[config.mk]
export PLATFORM = asap7
export DESIGN_NAME = cache_arbiter
export DESIGN_NICKNAME = d
export VERILOG_FILES = /design/src/rtl/cache_arbiter.sv
export SDC_FILE = /design/constraint.sdc
export NUM_CORES = 2
export LEC_CHECK = 0
export ABC_AREA = 1
export ABC_CLOCK_PERIOD_IN_PS = 2530
export BUFFER_PORTS_ARGS = -buffer_cell BUFx2_ASAP7_75t_R
export CAP_MARGIN = 20
export CORE_AREA = 1.2 1.2 54.6 54.8
export CORNER = TC
export CTS_CLUSTER_DIAMETER = 30
export DETAILED_ROUTE_END_ITERATION = 8
export DIE_AREA = 0 0 55.8 56
export PLACE_DENSITY_LB_ADDON = 0.3
export SLEW_MARGIN = 20
export SYNTH_ARGS = -nofsm -noshare
export SYNTH_HDL_FRONTEND = slang
export SYNTH_SLANG_ARGS = --single-unit
[constraint.sdc]
# times in ps, capacitances in fF
create_clock -name clk -period 2530 [get_ports clk]
set_input_delay 126.5 -clock clk [delete_from_list [all_inputs] [get_ports clk]]
set_output_delay 126.5 -clock clk [all_outputs]
set_load 1 [all_outputs]
[src/rtl/cache_arbiter.sv]
// Shares one memory port between I-cache and D-cache line traffic, one transaction at a time.
// Tie-break is fixed D-priority by default; defining CACHE_ARB_RR_EN selects round-robin.
module cache_arbiter #(
   parameter int s_line = 256,
   parameter int s_addr = 32
) (
   input  logic              clk,
   input  logic              rst,
   input  logic              i_read,
   input  logic              i_write,
   input  logic [s_addr-1:0] i_address,
   input  logic [s_line-1:0] i_wdata,
   output logic [s_line-1:0] i_rdata,
   output logic              i_resp,
   input  logic              d_read,
   input  logic              d_write,
   input  logic [s_addr-1:0] d_address,
   input  logic [s_line-1:0] d_wdata,
   output logic [s_line-1:0] d_rdata,
   output logic              d_resp,
   output logic              mem_read,
   output logic              mem_write,
   output logic [s_addr-1:0] mem_address,
   output logic [s_line-1:0] mem_wdata,
   input  logic [s_line-1:0] mem_rdata,
   input  logic              mem_resp,
   output logic              err
);

   typedef enum logic [1:0] {IDLE, SERVE_I, SERVE_D, DONE} state_t;

   state_t            state_q, state_d;
   logic              gnt_d_q, gnt_d_d;
   logic              op_wr_q, op_wr_d;
   logic [s_addr-1:0] addr_q, addr_d;
   logic [s_line-1:0] wdata_q, wdata_d;
   logic [s_line-1:0] i_rdata_q, i_rdata_d;
   logic [s_line-1:0] d_rdata_q, d_rdata_d;
   logic              err_q, err_d;
`ifdef CACHE_ARB_RR_EN
   logic              last_d_q, last_d_d;
`endif

   logic i_req, d_req, pick_d, serving, op_held;

   always_ff @(posedge clk or posedge rst) begin
      if (rst) begin
         state_q   <= IDLE;
         gnt_d_q   <= 1'b0;
         op_wr_q   <= 1'b0;
         addr_q    <= '0;
         wdata_q   <= '0;
         i_rdata_q <= '0;
         d_rdata_q <= '0;
         err_q     <= 1'b0;
`ifdef CACHE_ARB_RR_EN
         last_d_q  <= 1'b0;
`endif
      end else begin
         state_q   <= state_d;
         gnt_d_q   <= gnt_d_d;
         op_wr_q   <= op_wr_d;
         addr_q    <= addr_d;
         wdata_q   <= wdata_d;
         i_rdata_q <= i_rdata_d;
         d_rdata_q <= d_rdata_d;
         err_q     <= err_d;
`ifdef CACHE_ARB_RR_EN
         last_d_q  <= last_d_d;
`endif
      end
   end

   always_comb begin
      state_d   = state_q;
      gnt_d_d   = gnt_d_q;
      op_wr_d   = op_wr_q;
      addr_d    = addr_q;
      wdata_d   = wdata_q;
      i_rdata_d = i_rdata_q;
      d_rdata_d = d_rdata_q;
      err_d     = err_q;
`ifdef CACHE_ARB_RR_EN
      last_d_d  = last_d_q;
`endif

      i_req = i_read | i_write;
      d_req = d_read | d_write;
`ifdef CACHE_ARB_RR_EN
      // On a tie the side that did not win last time takes the grant.
      pick_d = d_req & (~i_req | ~last_d_q);
`else
      pick_d = d_req;
`endif
      // The strobe matching the captured op must stay up for the whole service.
      op_held = (state_q == SERVE_D) ? (op_wr_q ? d_write : d_read)
                                     : (op_wr_q ? i_write : i_read);

      case (state_q)
         IDLE: begin
            if (mem_resp) err_d = 1'b1;
            if (i_req | d_req) begin
               gnt_d_d = pick_d;
`ifdef CACHE_ARB_RR_EN
               last_d_d = pick_d;
`endif
               if (pick_d) begin
                  state_d = SERVE_D;
                  addr_d  = d_address;
                  wdata_d = d_wdata;
                  op_wr_d = d_write;
                  if (d_read & d_write) err_d = 1'b1;
               end else begin
                  state_d = SERVE_I;
                  addr_d  = i_address;
                  wdata_d = i_wdata;
                  op_wr_d = i_write;
                  if (i_read & i_write) err_d = 1'b1;
               end
            end
         end
         SERVE_I, SERVE_D: begin
            if (!op_held) err_d = 1'b1;
            if (mem_resp) begin
               state_d = DONE;
               if (state_q == SERVE_D) d_rdata_d = mem_rdata;
               else                    i_rdata_d = mem_rdata;
            end
         end
         DONE: begin
            if (mem_resp) err_d = 1'b1;
            state_d = IDLE;
         end
         default: state_d = IDLE;
      endcase
   end

   assign serving     = (state_q == SERVE_I) || (state_q == SERVE_D);
   assign mem_read    = serving & ~op_wr_q;
   assign mem_write   = serving & op_wr_q;
   assign mem_address = addr_q;
   assign mem_wdata   = wdata_q;
   assign i_resp      = (state_q == DONE) & ~gnt_d_q;
   assign d_resp      = (state_q == DONE) & gnt_d_q;
   assign i_rdata     = i_rdata_q;
   assign d_rdata     = d_rdata_q;
   assign err         = err_q;

endmodule

==> reports/qor.json <==
{
  "drt": {
    "drcViolationCount": 0,
    "dr.first_iter.drc_count": 908,
    "final_antenna_net_count": 0,
    "detail_route.wl_per_cell_um": 3.79,
    "via_density_per_instance": 6.63,
    "vias": 46509,
    "drt-total-wl_mm": 26.6,
    "drt_first_pass_iters": 5
  },
  "setup_path": {
    "critical_path_fanout_max": 66,
    "critical_path_class": "flop to flop",
    "timing.critical_path.cells": "NAND2x2 -> AOI21x1 -> BUFx10 -> BUFx24 -> BUFx6f -> BUFx3 -> BUFx6f -> BUFx24 -> OAI21x1 -> OAI21x1",
    "reg2reg_setup_slack_ps": 1733,
    "cp_num_buf_inv": 6,
    "critical_path.startpoint_type": "flop",
    "cpMaxStageDelayCell": "BUFx3_ASAP7_75t_R",
    "crit_required_ps": 2603,
    "critical_path.top_delay_family": "buffers and inverters",
    "max_stage_delay_ps": 104,
    "critical_path.endpoint_type": "flop",
    "worstPathArrival_ps": 869
  },
  "timing": {
    "clock.fmax_mhz": 1260,
    "timing.setup.tns_ps": 0,
    "report.final.hold_viol_count": 0,
    "final-max-slew-violation-count": 0,
    "grt_setup_unrepaired": "false",
    "clock_skews_ps": 11.1,
    "period_share_pct": 31.5,
    "post-route-min-period_ps": 797,
    "slew_headroom_pct": 14.6,
    "tightest_slew_ps": 273,
    "holdWs_ps": 48.0,
    "setup_failing_eps_final": 0
  },
  "placement": {
    "place_congestion": 0.622,
    "detailedPlacementHpwl_mm": 22.3,
    "place.port_buffers": 1643,
    "placed_area_um2": 729
  },
  "min_path": {
    "min_path_type": "primary input to flop"
  },
  "finish": {
    "area_delta_synth_final_pct": 32.7,
    "layout.cell_area.non_filler_um2": 760,
    "diodes": 0,
    "postLayoutCoreUtil_pct": 26.8,
    "nets": 7221,
    "most-common-layout-cells": "BUFx2_ASAP7_75t_R, INVx1_ASAP7_75t_R, DFFASRHQNx1_ASAP7_75t_R, TIEHIx1_ASAP7_75t_R, OAI21x1_ASAP7_75t_R",
    "multiInputGateArea_um2": 211,
    "layout_commonest_cell": "BUFx2_ASAP7_75t_R",
    "n_fill_cell": 13236,
    "final-seq-area_um2": 305,
    "final_layout_size_suffix_gt1_share_pct": 36.9
  },
  "global_routing": {
    "top_usage_layer": "M2",
    "global_route.usage.m4_pct": 7.68,
    "globalRoutem2Util_pct": 18.0,
    "grtUsageTotal_pct": 9.78,
    "wire_length_of_the_first_global_routing_pass_mm": 34.8,
    "grtUsagem3_pct": 17.6,
    "grt_max_degree": 138,
    "grt_remaining_overflow": 0,
    "vias_in_the_first_global_route": 41644
  },
  "synth": {
    "synth-async-reset-ratio_pct": 100,
    "ys_types": 20,
    "synth_seq_cells": 805,
    "syn-mean-instance-area_um2": 0.141,
    "synth_seq_area_share_pct": 53.2,
    "synth_area_um2": 573,
    "synthFlopType": "DFFASRHQNx1_ASAP7_75t_R",
    "synthesis.yosys.warnings": 1,
    "synthCells": 4075
  },
  "clock_network": {
    "clock_sinks": 805,
    "clockRootBuffer": "BUFx16f_ASAP7_75t_R",
    "cts_buf_count": 50,
    "maximum_buffer_depth_of_the_clock_tree": 3,
    "post-cts-setup-buffer-count": 0,
    "clk_pin_slew_ps": 18,
    "hold_buf_count_cts": 0,
    "cts_max_level": 2,
    "clk_latency_ps": 95,
    "post_cts_resized": 0,
    "tritoncts_clock_tree": "done"
  },
  "power": {
    "switching_power_mw": 0.809,
    "power.switching_fraction_pct": 38.6,
    "p_seq_share_pct": 37.8,
    "p_per_cell_area_nw_per_um2": 2760,
    "power_report.internal_total_mw": 1.29,
    "leakagePower_nw": 505,
    "p_clk_share_pct": 17.9,
    "power.ir.vdd_worst_mv": 0.963,
    "combPwrFrac_pct": 44.3
  },
  "floorplan": {
    "die_area_um2": 3120,
    "floorplan.io_pins": 1644,
    "die_width_um": 55.8,
    "dieHeight_um": 56,
    "rows": 197,
    "core-area_um2": 2840,
    "initial_utilization_pct": 20.2
  },
  "run": {
    "max_cap_viol_count": 0
  },
  "status": {
    "result_of_the_run": "complete, no violations"
  }
}
-- power groups by stage --
stage	logic, mW	clock network [mW]	registers (mW)
2_1_floorplan	0.585	0	0.787
3_3_place_gp	0.926	0	0.799
3_5_place_dp	0.931	0	0.799
4_1_cts	0.933	0.381	0.792
5_1_grt	0.983	0.391	0.803
6_report	0.929	0.375	0.793
-- worst reg2reg max path: stages (launching register included) --
cell                     delay (ps)
DFFASRHQNx1_ASAP7_75t_R          86
NAND2x2_ASAP7_75t_R              31
AOI21x1_ASAP7_75t_R              78
BUFx10_ASAP7_75t_R               60
BUFx24_ASAP7_75t_R               51
BUFx6f_ASAP7_75t_R               91
BUFx3_ASAP7_75t_R               138
BUFx6f_ASAP7_75t_R              103
BUFx24_ASAP7_75t_R               86
OAI21x1_ASAP7_75t_R              39
OAI21x1_ASAP7_75t_R              11
-- stage by stage --
stage | cells | total power, mW | setup WS (ps)
6_report | 7014 | 2.10 | 1733
5_1_grt | 7014 | 2.18 | 1729
4_1_cts | 7006 | 2.11 | 1765
3_5_place_dp | 6915 | 1.73 | 1701
3_3_place_gp | 6915 | 1.73 | 1706
2_1_floorplan | 4879 | 1.37 | 145
-- worst paths after layout --
check / startpoint / endpoint / cells after the start
worst max-delay path: state_q[0] / mem_wdata[88] / 10
worst max register to register: state_q[0] / mem_wdata[88] / 10
worst min register to register: mem_wdata[209] / mem_wdata[209] / 1
min in group asynchronous: rst / d_rdata[189] / 2
max in group asynchronous: rst / mem_wdata[177] / 6
worst min-delay path: mem_rdata[72] / d_rdata[72] / 2
-- registers in the layout, summed over array words and instances, names as in the netlist --
register and count:
d_rdata 256, err 1, gnt_d_q 1, i_rdata 256, mem_address 32, mem_wdata 256, op_wr_q 1, state_q 2
-- kinds of logic (layout without fill, tap and decap cells) --
family	after synthesis	after routing	synth area share (%)
AOI/OAI and AO/OA	1102	1102	19.8
buffers and inverters	1054	2596	9.92
DFF	805	805	53.2
and+or+nand+nor	1113	1113	17.0
other	1	805	0.00763
-- area by class of cell --
type                            instances  share of cell area [%]
Sequential cell                       805                    40.1
Tap cell                              593                    2.27
Clock inverter                         20                   0.477
Clock buffer                           71                    3.23
Multi-Input combinational cell       2215                    27.7
Tie cell                              805                    4.63
Timing Repair Buffer                 1693                    16.8
Inverter                              812                    4.69
-- synth_stat cells (all sizes together) (2+ instances only) --
cell	instances	area (µm²)
AOI21	5	0.583
AO21	515	45.1
DFFASRHQN	805	305
NOR2	524	45.8
OAI21	581	67.8
NAND2	3	0.321
AND3	4	0.350
AND2	578	50.6
INV	812	35.6
OR3	2	0.175
BUF	242	21.3
-- routing by layer --
metal,up-vias,wire [µm]
M4,1048,4560
M6,10,60
M5,24,2620
M3,3486,11200
M7,-,1
M1,16125,-
M2,25816,8200
(Power assumes the default switching activity.)
